[src/rtl/fet_seg_gate_sequencer_if.sv]
// ---------------------------------------------------------------------------
// fet_seg_gate_sequencer_if
// Bundles the control inputs and the gate/status outputs of the segmented
// FET gate sequencer.
//   master : loop/PWM side. Drives enable, pwm_in, oc_trip, seg_mask and
//            clr_latch. Observes gate_en, on_state, fault, fault_cnt and
//            latchoff.
//   slave  : the sequencer itself (opposite directions).
// ---------------------------------------------------------------------------
interface fet_seg_gate_sequencer_if #(
  parameter int N_SEG = 4
);
  logic             enable;
  logic             pwm_in;
  logic             oc_trip;
  logic [N_SEG-1:0] seg_mask;
  logic             clr_latch;
  logic [N_SEG-1:0] gate_en;
  logic             on_state;
  logic             fault;
  logic [3:0]       fault_cnt;
  logic             latchoff;

  modport master (
    output enable, pwm_in, oc_trip, seg_mask, clr_latch,
    input  gate_en, on_state, fault, fault_cnt, latchoff
  );

  modport slave (
    input  enable, pwm_in, oc_trip, seg_mask, clr_latch,
    output gate_en, on_state, fault, fault_cnt, latchoff
  );
endinterface

[src/rtl/fet_seg_gate_sequencer.sv]
// ---------------------------------------------------------------------------
// fet_seg_gate_sequencer
// Gate-enable sequencer for a segmented power NMOS with replica current sense.
// Segments permitted by seg_mask turn on one at a time, lowest index first,
// STAGGER cycles apart. The replica overcurrent comparator is blanked for
// BLANK cycles after turn-on. An accepted trip drops every segment, pulses
// fault, cools down for RETRY cycles and then re-arms; MAX_FAULTS consecutive
// trips latch the block off until clr_latch.
// Ports:
//   clk, rst : clock, synchronous active-high reset
//   bus      : slave side of fet_seg_gate_sequencer_if
//              (enable, pwm_in, oc_trip, seg_mask, clr_latch in;
//               gate_en, on_state, fault, fault_cnt, latchoff out, all
//               registered)
// ---------------------------------------------------------------------------
module fet_seg_gate_sequencer #(
  parameter int N_SEG      = 4,
  parameter int STAGGER    = 2,
  parameter int BLANK      = 8,
  parameter int RETRY      = 64,
  parameter int MAX_FAULTS = 3
) (
  input  logic                      clk,
  input  logic                      rst,
  fet_seg_gate_sequencer_if.slave   bus
);

  localparam logic [1:0] ST_OFF  = 2'd0;
  localparam logic [1:0] ST_RAMP = 2'd1;
  localparam logic [1:0] ST_ON   = 2'd2;
  localparam logic [1:0] ST_COOL = 2'd3;

  localparam int BW = $clog2(BLANK + 1);
  localparam int SW = (STAGGER > 1) ? $clog2(STAGGER) : 1;
  localparam int RW = (RETRY > 1) ? $clog2(RETRY) : 1;

  localparam logic [BW-1:0] BLANK_END  = BW'(BLANK);
  localparam logic [SW-1:0] STAG_LAST  = SW'(STAGGER - 1);
  localparam logic [RW-1:0] RETRY_LAST = RW'(RETRY - 1);
  localparam logic [3:0]    MAX_CNT    = 4'(MAX_FAULTS);

  // Isolates the lowest set bit (two's-complement trick).
  function automatic logic [N_SEG-1:0] lowest_bit(input logic [N_SEG-1:0] v);
    lowest_bit = v & (~v + N_SEG'(1));
  endfunction

  // Fault count increment that holds at MAX_FAULTS.
  function automatic logic [3:0] sat_inc(input logic [3:0] c);
    sat_inc = (c >= MAX_CNT) ? c : c + 4'd1;
  endfunction

  logic [1:0]       state;
  logic [N_SEG-1:0] mask_q;
  logic [N_SEG-1:0] gate_en;
  logic             on_state;
  logic             fault;
  logic [3:0]       fault_cnt;
  logic             latchoff;
  logic [BW-1:0]    blank_cnt;
  logic [SW-1:0]    stag_cnt;
  logic [RW-1:0]    retry_cnt;

  logic [N_SEG-1:0] first_bit;
  logic [N_SEG-1:0] step_bits;
  logic [3:0]       cnt_next;
  logic             start;
  logic             oc_accept;

  // Masked-off indices cost nothing: the next step jumps straight to the
  // lowest still-off bit of the captured mask.
  assign first_bit = lowest_bit(bus.seg_mask);
  assign step_bits = gate_en | lowest_bit(mask_q & ~gate_en);
  assign cnt_next  = sat_inc(fault_cnt);
  assign start     = bus.enable & bus.pwm_in & ~latchoff & (|bus.seg_mask);
  // blank_cnt saturates at BLANK, reached BLANK edges after turn-on, so the
  // trip is honoured from the value sampled after edge T+BLANK.
  assign oc_accept = bus.oc_trip & (blank_cnt == BLANK_END);

  // ---- registered stage: captured mask (data, no reset) ----
  always_ff @(posedge clk) begin
    if (state == ST_OFF && start) begin
      mask_q <= bus.seg_mask;
    end
  end

  // ---- registered stage: control state and outputs ----
  always_ff @(posedge clk) begin
    if (rst) begin
      state     <= ST_OFF;
      gate_en   <= '0;
      on_state  <= 1'b0;
      fault     <= 1'b0;
      fault_cnt <= 4'd0;
      latchoff  <= 1'b0;
      blank_cnt <= '0;
      stag_cnt  <= '0;
      retry_cnt <= '0;
    end else begin
      fault <= 1'b0;
      // Later assignments on a fault edge override this clear.
      if (bus.clr_latch) begin
        fault_cnt <= 4'd0;
        latchoff  <= 1'b0;
      end
      case (state)
        ST_OFF: begin
          if (start) begin
            gate_en   <= first_bit;
            blank_cnt <= '0;
            stag_cnt  <= '0;
            if (first_bit == bus.seg_mask) begin
              state    <= ST_ON;
              on_state <= 1'b1;
            end else begin
              state <= ST_RAMP;
            end
          end
        end
        ST_RAMP, ST_ON: begin
          if (blank_cnt != BLANK_END) begin
            blank_cnt <= blank_cnt + BW'(1);
          end
          if (oc_accept) begin
            gate_en   <= '0;
            on_state  <= 1'b0;
            fault     <= 1'b1;
            fault_cnt <= cnt_next;
            latchoff  <= (cnt_next == MAX_CNT);
            retry_cnt <= '0;
            state     <= ST_COOL;
          end else if (!bus.enable || !bus.pwm_in) begin
            gate_en  <= '0;
            on_state <= 1'b0;
            state    <= ST_OFF;
            // A completed turn-on ends the consecutive-fault run.
            if (state == ST_ON) begin
              fault_cnt <= 4'd0;
            end
          end else if (state == ST_RAMP) begin
            if (stag_cnt == STAG_LAST) begin
              stag_cnt <= '0;
              gate_en  <= step_bits;
              if (step_bits == mask_q) begin
                state    <= ST_ON;
                on_state <= 1'b1;
              end
            end else begin
              stag_cnt <= stag_cnt + SW'(1);
            end
          end
        end
        default: begin
          if (retry_cnt == RETRY_LAST) begin
            state <= ST_OFF;
          end else begin
            retry_cnt <= retry_cnt + RW'(1);
          end
        end
      endcase
    end
  end

  assign bus.gate_en   = gate_en;
  assign bus.on_state  = on_state;
  assign bus.fault     = fault;
  assign bus.fault_cnt = fault_cnt;
  assign bus.latchoff  = latchoff;

endmodule

[src/flat_wrapper.sv]
// flat-port wrapper written by rule: the top's interface ports become plain ports
module fet_seg_gate_sequencer_flat 
#(
  parameter int N_SEG      = 4,
  parameter int STAGGER    = 2,
  parameter int BLANK      = 8,
  parameter int RETRY      = 64,
  parameter int MAX_FAULTS = 3
)
  (clk, rst, bus_enable, bus_pwm_in, bus_oc_trip, bus_seg_mask, bus_clr_latch, bus_gate_en, bus_on_state, bus_fault, bus_fault_cnt, bus_latchoff);
  fet_seg_gate_sequencer_if #(.N_SEG(N_SEG)) bus_i ();
  input  logic clk;
  input  logic rst;
  input wire logic [$bits(bus_i.enable)-1:0] bus_enable;
  input wire logic [$bits(bus_i.pwm_in)-1:0] bus_pwm_in;
  input wire logic [$bits(bus_i.oc_trip)-1:0] bus_oc_trip;
  input wire logic [$bits(bus_i.seg_mask)-1:0] bus_seg_mask;
  input wire logic [$bits(bus_i.clr_latch)-1:0] bus_clr_latch;
  output wire logic [$bits(bus_i.gate_en)-1:0] bus_gate_en;
  output wire logic [$bits(bus_i.on_state)-1:0] bus_on_state;
  output wire logic [$bits(bus_i.fault)-1:0] bus_fault;
  output wire logic [$bits(bus_i.fault_cnt)-1:0] bus_fault_cnt;
  output wire logic [$bits(bus_i.latchoff)-1:0] bus_latchoff;
  assign bus_i.enable = bus_enable;
  assign bus_i.pwm_in = bus_pwm_in;
  assign bus_i.oc_trip = bus_oc_trip;
  assign bus_i.seg_mask = bus_seg_mask;
  assign bus_i.clr_latch = bus_clr_latch;
  assign bus_gate_en = bus_i.gate_en;
  assign bus_on_state = bus_i.on_state;
  assign bus_fault = bus_i.fault;
  assign bus_fault_cnt = bus_i.fault_cnt;
  assign bus_latchoff = bus_i.latchoff;
  fet_seg_gate_sequencer #(.N_SEG(N_SEG), .STAGGER(STAGGER), .BLANK(BLANK), .RETRY(RETRY), .MAX_FAULTS(MAX_FAULTS)) u_core (.clk(clk), .rst(rst), .bus(bus_i));
endmodule
[config.mk]
export PLATFORM = ihp-sg13g2
export DESIGN_NAME = fet_seg_gate_sequencer_flat
export DESIGN_NICKNAME = d
export VERILOG_FILES = /design/src/rtl/fet_seg_gate_sequencer_if.sv /design/src/rtl/fet_seg_gate_sequencer.sv /design/src/flat_wrapper.sv
export SDC_FILE = /design/constraint.sdc
export NUM_CORES = 1
export LEC_CHECK = 0
export BUFFER_PORTS_ARGS = -buffer_cell sg13g2_buf_2
export CAP_MARGIN = 20
export CORE_MARGIN = 35
export CORE_UTILIZATION = 25
export CTS_CLUSTER_SIZE = 7
export DETAILED_ROUTE_END_ITERATION = 7
export HOLD_SLACK_MARGIN = 0.02
export PLACE_DENSITY = 0.49
export SYNTH_ARGS = -nofsm -noshare
export SYNTH_HDL_FRONTEND = slang
export SYNTH_SLANG_ARGS = --single-unit
[constraint.sdc]
create_clock -name clk -period 2.9 [get_ports clk]
set_clock_uncertainty 0.1 [all_clocks]
set_input_delay 0.145 -clock clk [delete_from_list [all_inputs] [get_ports clk]]
set_output_delay 0.145 -clock clk [all_outputs]
set_load 0.01 [all_outputs]
=== Yosys cells after proc, flatten, opt, wreduce, memory -nomap -nowiden ===
Index checks and enable logic that the tools add are counted.

* Output and inout port bits: 11
* Word-level logic and storage cells: 111
* Bits of input ports: 10
* Register bits after elaboration: 28

* Reduce and logical (&&, ||, !) cells: 16
* Add/sub/neg operators: 6
* Equality and inequality tests: 19
* $lt $le $gt $ge: 1
* Bitwise operators: 14
* Mux-type cells: 45

{| class="wikitable"
|+ Operators by type and width
! operator !! number
|-
| 4-bit 2-to-1 mux || 13
|-
| 4-bit by 1-bit adder with 4-bit output (second input constant) || 4
|-
| 1-bit 2-to-1 mux || 16
|-
| 2-bit 2-to-1 mux || 8
|-
| 4-bit case mux with 2 select lines || 2
|-
| 4-bit bitwise AND || 3
|-
| 6-bit 2-to-1 mux || 2
|-
| 4-bit by 1-bit inequality test with 1-bit output (second input constant) || 3
|-
| 4-bit NOT || 3
|-
| 6-bit case mux with 2 select lines || 1
|-
| 5-bit AND reduction || 2
|-
| 4-bit == test || 2
|-
| 2-bit by 1-bit inequality test with 1-bit output (second input constant) || 4
|-
| 2-bit inequality test (second input constant) || 4
|-
| 6-bit by 1-bit adder with 6-bit output (second input constant) || 1
|-
| 6-bit == test (second input constant) || 1
|-
| 3-bit AND reduction || 2
|-
| 6-bit AND reduction || 1
|-
| 1-bit bitwise AND || 4
|-
| 4-bit by 2-bit == test with 1-bit output (second input constant) || 1
|-
| 4-bit == test (second input constant) || 1
|-
| 4-bit by 2-bit >= comparator with 1-bit output (second input constant) || 1
|-
| 4-bit inequality test (second input constant) || 1
|-
| 4-bit bitwise OR || 1
|-
| other kinds (15) || 20
|}

=== Logic depth before layout (Yosys ltp) ===
Gate-level depths: netlist (run 1).

* Word-level depth: 13
* Depth in mapped cells: 7
* Depth with buffers taken out: 6

=== Worst setup path after synthesis (run 1) ===
No wires, ideal clock.

* Kind: reg-to-reg
* Start point: register u_core.blank_cnt[0]
* End point: register u_core.gate_en[0], in the netlist u_core.bus.gate_en[0]
* Buffers on the path: 1
* Data arrival time: 1.034 ns
* Stages on the path, launching flop included: 8
* Setup time: 0.136 ns
* Required time: 2.664 ns
* Slack: 1.630 ns
* Clock period less this slack: 1.270 ns
* Path through: dfrbpq_1 or2_1 o21ai_1 buf_4 o21ai_1 a221oi_1 a21oi_1 nor4_2

* Word-level cells in the longest chain between the ends: 4
* Elaborated cells on any way between the ends: 7
* Those cells by class: 3 x eq/ne; 2 x mux; 1 x bitwise; 1 x reduce/logical

{| class="wikitable"
|+ RTL lines
! item !! line !! text
|-
| start, declared || fet_seg_gate_sequencer.sv:59 || <nowiki>logic [BW-1:0] blank_cnt;</nowiki>
|-
| start signal, assigned || fet_seg_gate_sequencer.sv:121 || <nowiki>blank_cnt <= blank_cnt + BW'(1);</nowiki>
|-
| 4-bit == test (*) || fet_seg_gate_sequencer.sv:77 || <nowiki>assign oc_accept = bus.oc_trip & (blank_cnt == BLANK_END);</nowiki>
|-
| 1-bit bitwise AND (*) || fet_seg_gate_sequencer.sv:77 ||
|-
| 4-bit by 1-bit inequality test with 1-bit output (no source line) / 4-bit 2-to-1 mux (equally long branches) || n/a ||
|-
| 4-bit AND reduction (no source line) / 4-bit case mux with 2 select lines (equally long branches) || n/a ||
|-
| end signal, assigned || fet_seg_gate_sequencer.sv:108 || <nowiki>gate_en <= first_bit;</nowiki>
|-
| end signal, assigned || fet_seg_gate_sequencer.sv:142 || <nowiki>gate_en <= step_bits;</nowiki>
|-
| end, declared || fet_seg_gate_sequencer.sv:54 || <nowiki>logic [N_SEG-1:0] gate_en;</nowiki>
|}

Every way passes the cells marked *; elsewhere a longest branch is shown, timed or not.
A chain may end at the register's enable or synchronous reset.

=== Final worst setup path (run 1) ===
* Start point: register u_core.blank_cnt[2]
* End point: register u_core.gate_en[0], in the netlist u_core.bus.gate_en[0]

Same word-level chain as after synthesis.

==> results of run 1 <==
## registers in the layout, summed over array words and instances, names as in the netlist
name,cells
u_core.retry_cnt,6
u_core.blank_cnt,4
u_core.bus.fault_cnt,4
u_core.bus.gate_en,4
u_core.mask_q,4
u_core.state,2
u_core.bus.fault,1
u_core.bus.latchoff,1
u_core.bus.on_state,1
u_core.stag_cnt,1
## final cells by class
type                    count  area (µm²)  area share
multi-input cells         167        1630       0.449
flip-flops and latches     28        1370       0.378
repair buffers             32         278      0.0765
tie cells                  28         203      0.0560
inverters                  14        76.2      0.0210
clock buffers               5        72.6      0.0200
## critical path: stages, from the launching register on
cell and delay, ns:
dfrbpq_1 0.23, nand3b_1 0.18, o21ai_1 0.21, buf_1 0.19, o21ai_1 0.08, a221oi_1 0.27, a21oi_1 0.14, nor4_2 0.10
## layer usage
layer	vias up	routed length (µm)
Metal5	-	11
Metal4	2	80
Metal3	33	2960
Metal2	720	3420
Metal1	875	-
## cell families after synthesis
family,Yosys count,share of synthesized area
mux,3,0.0174
buf+inv,23,0.0706
simple gates,104,0.283
other cells,1,0.00224
flops,28,0.424
xor+xnor,3,0.0135
compound gates,57,0.190
## Yosys cell counts, drive strengths merged, types with 5 or more instances
library cell and number:
and2 5, a21oi 15, a21o 5, nor4 7, nand2 18, nor2 33, a221oi 12, or2 6
o21ai 17, nor2b 11, buf 9, inv 14, a22oi 8, nor3 14, dfrbpq 28
## cells in the final DEF (no fill, tap or decap), types with 6 or more instances in the layout
master,count
a21oi_1,15
a221oi_1,12
a22oi_1,8
buf_1,11
buf_2,20
dfrbpq_1,28
inv_1,14
nand2_1,17
nor2_1,32
nor2b_1,11
nor3_1,13
nor4_1,6
o21ai_1,17
tiehi,28
## report_power, final
| part | total (mW) | switching (mW) | internal, mW |
|---|---|---|---|
| Sequential | 0.584 | 0.0207 | 0.564 |
| Clock | 0.148 | 0.0830 | 0.0640 |
| Combinational | 0.175 | 0.103 | 0.0717 |
## worst paths after layout
path,end,slack (ns)
max reg2reg,u_core.bus.gate_en[0],1.26
min reg2reg,u_core.bus.fault_cnt[3],0.20
max,u_core.bus.gate_en[0],1.26
min,u_core.mask_q[3],0.07
## timing repair
action                     CTS  global route
setup buffers                0             0
setup endpoints to repair    0             0
hold endpoints to repair     2             0
hold buffers                 1             0
==> metrics.md, run 1 <==
| Metric | Value |
|---|---|
| FMAX | 609 MHz |
| Cell Pwr Density | around 250 nW/µm² |
| Worst reg-to-reg path cell count | 7 |
| Final Util | 0.292 |
| Clock transition at path regs | approximately 0.05 ns |
| Crit path kind | reg -> reg |
| CP required | 2.86 ns |
| Clock buffer depth | 2 |
| Antenna violations before repair | 0 |
| Routed len/inst | 23.6 µm |
| Largest net degree at the start of global routing | 9 |
| Clock period minus worst slack | around 1.6 ns |
| HP Class | in -> reg |
| Synth top area share | 0.424 |
| Starting Density | 0.261 |
| Critical path arrival | ~1.6 ns |
| Ports | 21 |
| DP Area | about 3500 µm² |
| Max cap viols | 0 |
| Layout Area Growth over Synthesis | 12.2% |
| Htree depth | 2 |
| Gr ovfl total | 0 |
| Worst-Skew Late Latency | approximately 0.2 ns |
| Largest area contributor in the netlist | dfrbpq_1 |
| Register area share after synthesis | 0.424 |
| Worst Hold Path Cells | 3 |
| Min Hold Slack | around 0.066 ns |
| PnR Total Power | 907 µW |
| Detailed Place HPWL | about 5200 µm |
| Fin. Hold Viols | 0 |
| Ys flop type | dfrbpq_1 |
| Die area | between 30000 and 40000 µm² |
| ANT cells | 0 |
| Hold_sp | bus_seg_mask[3] |
| Finished Layout Cells | about 270 |
| Mapped cell area | 3240 µm² |
| R2r startpoint | u_core.blank_cnt[2] |
| Synthesized instance count | approximately 220 |
| CTS tree | done |
| Startpoint types | flop |
| Final setup fails | 0 |
| PostCTS Resize Cnt | 0 |
| Layout Nets | about 290 |
| Root Driver | buf_4 |
| Die extent in x | 184 µm |
| Final wirelength | about 6500 µm |
| TritonCTS Sinks | 28 |
| Placer Congestion | ~0.47 |
| Setup WS pre-CTS | around 1.3 ns |
| Num tapcells | 0 |
| Max transition margin | 0.836 |
| Design area | 3630 µm² |
| Cts bufs inserted | 5 |
| Max VDD drop | about 1.9 mV |
| Leak Pwr | ~550 nW |
| Crit-path max FO | 7 |
| Ratio of cells with drive above 1 in the final layout | 0.120 |
| # rows | 29 |
| Register bit total from synthesis | 28 |
| Gr busiest metal | Metal2 |
| Drt via density | just under 6 |
| Post-Route Setup TNS | 0 ns |
| Worst slew pin tran | a little over 0.4 ns |
| GRT Util Overall | 0.0257 |
| Cells after DPL | roughly 270 |
| Setup crit end kind | flop |
| Core Area | between 10000 and 15000 µm² |
| Final ANT Viol Nets | 0 |
| Crit share post-route | 0.567 |
| Max-fanout violation count | 0 |
| Largest cells by area after synthesis | dfrbpq_1 42%, nor2_1 7.2%, a221oi_1 5.4% |
| First-pass GRT wire length | 9960 µm |
| Unrepaired setup endpoints after global routing | no |
| Metal3 Use GR | 0.0450 |
| Initial DRC count | approximately 100 |
| Outcome | completed |
| Worst Slack Setup Final | between 1 and 1.5 ns |
| Drt first pass iters | 4 |
| Metal2 Usage GRT | 0.0591 |
| DIE HEIGHT | between 150 and 200 µm |
| DRC Markers | 0 |
| # port buffers | 20 |
| Via count | roughly 1600 |
| Fin. max-slew vios | 0 |
| Vias in the first global route | ~1600 |
| Syn Area/Cell | between 10 and 15 µm² |
| Distinct cells, synth | 33 |
| Metal4 GRT Util | 0 |
| Synth warnings | 1 |
| First element of the critical path | u_core.blank_cnt[2] |
| Total of fill cells in the finished design | a little under 900 |
(Power assumes the default switching activity.)
==> run 2, diff against run 1 <==
--- a/config.mk
+++ b/config.mk
@@ -5,6 +5,7 @@
 export SDC_FILE = /design/constraint.sdc
 export NUM_CORES = 1
 export LEC_CHECK = 0
+export ABC_AREA = 1
 export BUFFER_PORTS_ARGS = -buffer_cell sg13g2_buf_2
 export CAP_MARGIN = 20
 export CORE_MARGIN = 35
@@ -12,7 +13,7 @@
 export CTS_CLUSTER_SIZE = 7
 export DETAILED_ROUTE_END_ITERATION = 7
 export HOLD_SLACK_MARGIN = 0.02
-export PLACE_DENSITY = 0.49
+export PLACE_DENSITY = 0.5
 export SYNTH_ARGS = -nofsm -noshare
 export SYNTH_HDL_FRONTEND = slang
 export SYNTH_SLANG_ARGS = --single-unit
==> constraint.sdc (replaced) <==
create_clock -name clk -period 1.55 [get_ports clk]
set_clock_uncertainty 0.1 [all_clocks]
set_input_delay 0.0775 -clock clk [delete_from_list [all_inputs] [get_ports clk]]
set_output_delay 0.0775 -clock clk [all_outputs]
set_load 0.01 [all_outputs]
==> metrics.md, run 2 <==
| Metric | Value |
|---|---|
| Syn Area/Cell | between 10 and 15 µm² |
| CP required | around 1.5 ns |
| Most frequent cells in the layout | 38 x nor2_1, 38 x nand2_1, 28 x dfrbpq_1, 28 x tiehi, 27 x inv_1 |
| Htree depth | 2 |
| Design area | between 3000 and 4000 µm² |
| PnR Total Power | ~2.3 mW |
| Synth warnings | 1 |
| TritonCTS Sinks | 28 |
| Layout Area Growth over Synthesis | 18.9% |
| Fin. Hold Viols | 0 |
| Crit path kind | reg -> reg |
| Setup bufs post-CTS | 0 |
| Ys flop type | dfrbpq_1 |
| Ports | 21 |
| DRC Markers | 0 |
| Drt first pass iters | 4 |
| Max reg flops | 6 |
| Startpoint types | flop |
| Critical path arrival | roughly 1.4 ns |
| Post-Route Setup TNS | 0 ns |
| Core Area | ~11000 µm² |
| Net switching power | between 600 and 700 µW |
| Num tapcells | 0 |
| Cell Pwr Density | 647 nW/µm² |
| Clock period minus worst slack | around 1.4 ns |
| Placer Congestion | approximately 0.48 |
| Largest cells by area after synthesis | dfrbpq_1 46%, nand2_1 9.3%, nor2_1 9.3% |
| Clk network pwr share | 0.121 |
| Synthesized instance count | roughly 220 |
| ANT cells | 0 |
| Initial DRC count | 50 |
| GRT Util Overall | 0.0253 |
| Leak Pwr | 502 nW |
| HP Class | in -> reg |
| Fin. max-slew vios | 0 |
| Drt via density | about 5.3 |
| Crit share post-route | 0.894 |
| Max VDD drop | 6.76 mV |
| Layout Nets | ~300 |
| Total of fill cells in the finished design | 811 |
| First-pass GRT wire length | 9060 µm |
| Int Power | around 1.6 mW |
| Via count | about 1500 |
| Detailed Place HPWL | 4660 µm |
| Register bit total from synthesis | 28 |
| Clock transition at path regs | 0.05 ns |
| Worst-Skew Late Latency | approximately 0.20 ns |
| Mapped cell area | just under 3000 µm² |
| # port buffers | 20 |
| Distinct cells, synth | 20 |
| Vias in the first global route | 1525 |
| CTS tree | done |
| Final ANT Viol Nets | 0 |
| Max-fanout violation count | 0 |
| DIE HEIGHT | approximately 180 µm |
| Unrepaired setup endpoints after global routing | no |
| Sw frac | 0.306 |
| FMAX | ~720 MHz |
| Min Hold Slack | approximately 0.17 ns |
| DP Area | approximately 3300 µm² |
| Cts bufs inserted | 5 |
| Most instantiated cells after synthesis | 38 x nand2_1, 38 x nor2_1, 28 x dfrbpq_1 |
| Final setup fails | 0 |
| Largest register by flop count | u_core.retry_cnt |
| Root Driver | buf_4 |
| Die extent in x | about 180 µm |
| Largest net degree at the start of global routing | 9 |
| Register area share after synthesis | 0.464 |
| Footprint of the multi-input gates | roughly 1400 µm² |
| Die area | 32000 µm² |
| Routed len/inst | about 20 µm |
| Antenna violations before repair | 0 |
| Outcome | completed |
| # rows | 28 |
| Sequential cell area | 1370 µm² |
| Final wirelength | between 5000 and 6000 µm |
| Reg power frac | 0.554 |
| Worst slew pin tran | around 0.38 ns |
| Final Util | 0.307 |
| Largest area contributor in the netlist | dfrbpq_1 |
| Ratio of cells with drive above 1 in the final layout | 0.141 |
| Gr ovfl total | 0 |
| Max transition margin | 0.848 |
| Comb power frac | 0.325 |
| Starting Density | 0.258 |
| Setup crit end kind | flop |
| Crit-path max FO | 8 |
| Max cap viols | 0 |
| Synth top area share | 0.464 |
| Clock buffer depth | 2 |
-- run 2: area by class of cell --
| type | instances | area share |
|---|---|---|
| clock buffer | 5 | 0.0206 |
| inverter | 29 | 0.0459 |
| multi-input combinational | 163 | 0.396 |
| sequential | 28 | 0.390 |
| tie | 28 | 0.0577 |
| timing repair buffer | 31 | 0.0897 |
-- run 2: per-layer routing --
metal	track usage	routed length [µm]	vias up
Metal1	-	-	833
Metal2	0.0618	3120	647
Metal3	0.0415	2540	12
Metal4	0	71	0
Metal5	0	0	-
-- run 2: worst max-delay path, cell delays in order (launching register included) --
cell      delay [ns]
dfrbpq_1        0.23
xnor2_1         0.34
inv_2           0.21
nand2_2         0.08
nand2_2         0.08
o21ai_1         0.07
inv_1           0.06
nor3_2          0.08
-- run 2: worst paths after layout --
kind	from	endpoint	slack, ns	cells after the start
hold / removal	bus_enable	u_core.bus.fault_cnt[3]	0.17	5
setup reg to reg	u_core.state[0]	u_core.blank_cnt[2]	0.17	7
hold reg to reg	u_core.retry_cnt[5]	u_core.retry_cnt[5]	0.19	2
setup / recovery	u_core.state[0]	u_core.blank_cnt[2]	0.17	7
-- run 2: logic make-up (layout without fill, tap and decap cells) --
kind of cell | count (synthesis) | count (layout) | synth area share
buf+inv | 32 | 65 | 0.0625
flops | 28 | 28 | 0.464
simple gates | 118 | 118 | 0.329
other cells | 1 | 28 | 0.00245
xor+xnor | 1 | 1 | 0.00491
compound gates | 44 | 44 | 0.137
-- run 2: through the flow --
step / std cells / worst slack, ns
2_1_floorplan: 251 / 0.392
3_3_place_gp: 273 / 0.160
3_5_place_dp: 273 / 0.163
4_1_cts: 284 / 0.139
5_1_grt: 284 / 0.0252
6_report: 284 / 0.165
-- run 2: power by group through the flow --
stage	combinational (mW)	clock, mW	sequential, mW
floorplan	0.519	0	1.27
global placement	0.743	0	1.28
detailed placement	0.742	0	1.28
CTS	0.754	0.293	1.27
global route	0.853	0.317	1.28
finish	0.739	0.275	1.26
-- run 2: timing repair --
item	CTS	global route
hold buffers	6	0
resized for setup	0	0
hold endpoints to repair	10	0
==> run 3, diff against run 2 <==
--- a/config.mk
+++ b/config.mk
@@ -14,6 +14,7 @@
 export DETAILED_ROUTE_END_ITERATION = 7
 export HOLD_SLACK_MARGIN = 0.02
 export PLACE_DENSITY = 0.5
+export SETUP_SLACK_MARGIN = 0.4
 export SYNTH_ARGS = -nofsm -noshare
 export SYNTH_HDL_FRONTEND = slang
 export SYNTH_SLANG_ARGS = --single-unit
==> metrics.md, run 3 (same netlist as run 2, synthesis figures left out) <==
| Metric | Value |
|---|---|
| Via count | approximately 1600 |
| Placer Congestion | between 0.4 and 0.5 |
| Critical path arrival | ~1.1 ns |
| Comb power frac | 0.369 |
| Gr ovfl total | 0 |
| DP Area | 3360 µm² |
| Num tapcells | 0 |
| Design area | between 3000 and 4000 µm² |
| Startpoint types | flop |
| DIE HEIGHT | around 180 µm |
| WL Metal3 | ~2600 µm |
| Antenna violations before repair | 0 |
| Crit-path max cell delay | 0.20 ns |
| Reg power frac | 0.519 |
| Fin. Hold Viols | 0 |
| Min Hold Slack | approximately 0.032 ns |
| Drt via density | ~5 |
| Unrepaired setup endpoints after global routing | yes |
| HP Class | in -> reg |
| Outcome | completed |
| Clock buffer depth | 2 |
| Net switching power | about 760 µW |
| Vias in the first global route | 1585 |
| Starting Density | 0.258 |
| Crit path kind | reg -> reg |
| CP required | about 1.5 ns |
| Post-Route Setup TNS | 0 ns |
| Layout Nets | about 320 |
| Worst path slowest cell | dfrbpq_2 |
| Metal4 wire length | approximately 60 µm |
| Die area | between 30000 and 40000 µm² |
| Max-fanout violation count | 0 |
| Drt first pass iters | 4 |
| Max VDD drop | approximately 3.3 mV |
| Worst-path cell chain | inv_2 -> nor2_2 -> nand3_1 -> buf_4 -> nand3_1 -> nand2_2 -> nor2_2 -> nand2_2 -> nand2_1 -> nor2b_1 |
| Max reg flops | 6 |
| Worst slew pin tran | between 0.15 and 0.2 ns |
| Leak Pwr | between 400 and 500 nW |
| FMAX | 854 MHz |
| Sw frac | 0.310 |
| Cell Pwr Density | ~630 nW/µm² |
| Clk network pwr share | 0.111 |
| Clock period minus worst slack | between 1 and 1.5 ns |
| Layout Area Growth over Synthesis | 32.1% |
| Die extent in x | 179 µm |
| PnR Total Power | between 2 and 2.5 mW |
| Total of fill cells in the finished design | approximately 790 |
| Final wirelength | 6180 µm |
| Detailed Place HPWL | 4780 µm |
| Initial DRC count | 57 |
| Fin. max-slew vios | 0 |
| Largest register by flop count | u_core.retry_cnt |
| Clock transition at path regs | ~0.05 ns |
| Most frequent cells in the layout | 33 x nor2_1, 33 x nand2_1, 28 x tiehi, 25 x buf_2 |
| Ratio of cells with drive above 1 in the final layout | 0.277 |
| GRT Util Overall | 0.0266 |
| DRC Markers | 0 |
| Crit-path max FO | 5 |
| Cts bufs inserted | 5 |
| Htree depth | 2 |
| Final setup fails | 0 |
| CTS tree | done |
| Ports | 21 |
| Int Power | 1.70 mW |
| Largest net degree at the start of global routing | 9 |
| Worst-Skew Late Latency | roughly 0.20 ns |
| Routed len/inst | 19.9 µm |
| Setup crit end kind | flop |
| First-pass GRT wire length | around 9600 µm |
| # rows | 28 |
| Max transition margin | 0.929 |
| Core Area | 11500 µm² |
| Wl on Metal2 | 3470 µm |
| Crit share post-route | 0.755 |
| TritonCTS Sinks | 28 |
| ANT cells | 0 |
| Root Driver | buf_4 |
| Final ANT Viol Nets | 0 |
| Max cap viols | 0 |
| # port buffers | 20 |
[run 3: per-layer routing]
layer | share of wire | vias up | track usage
Metal1 | - | 893 | -
Metal2 | 0.56 | 679 | 0.0650
Metal3 | 0.43 | 17 | 0.0437
Metal4 | 0.0097 | 0 | 0
Metal5 | 0 | - | 0
[run 3: critical path: cells and delay by family (launching register included)]
| family | cells | cell delay, ns |
|---|---|---|
| simple gates | 8 | 0.61 |
| flops | 1 | 0.20 |
| buf+inv | 2 | 0.13 |
[run 3: path summary, 6_finish.rpt]
kind                            start               endpoint  slack, ns  depth (start not counted)
setup / recovery  u_core.blank_cnt[3]        u_core.state[1]       0.38                         10
hold / removal        bus_seg_mask[2]  u_core.bus.gate_en[2]       0.03                          3
setup reg to reg  u_core.blank_cnt[3]        u_core.state[1]       0.38                         10
hold reg to reg   u_core.blank_cnt[0]    u_core.blank_cnt[0]       0.19                          1
[run 3: power groups by stage]
stage,registers [mW],clock network [mW],logic (mW)
after global placement,1.28,0,0.736
after floorplan,1.27,0,0.519
after detailed placement,1.28,0,0.739
final,1.28,0.274,0.909
after global routing,1.29,0.315,1.02
after CTS,1.27,0.295,0.781
[run 3: per-stage QoR]
| step | std cells | setup slack [ns] | util |
|---|---|---|---|
| final | 310 | 0.379 | 0.341 |
| after global routing | 310 | 0.322 | 0.341 |
| after CTS | 295 | 0.392 | 0.317 |
| after detailed placement | 274 | 0.177 | 0.292 |
| after global placement | 274 | 0.211 | 0.292 |
| after floorplan | 251 | 0.398 | - |
[run 3: cell type report]
cell class,instances,area (µm²),share of cell area
clock buffer,5,72.6,0.0186
sequential,28,1390,0.355
inverter,29,176,0.0450
tie,28,203,0.0520
multi-input combinational,163,1520,0.387
timing repair buffer,57,553,0.142
[run 3: timing repair]
action,in CTS,in global routing
setup buffers,10,15
pin swaps,6,12
resized for setup,9,35
setup endpoints to repair,22,25
hold buffers,6,0
hold endpoints to repair,9,0
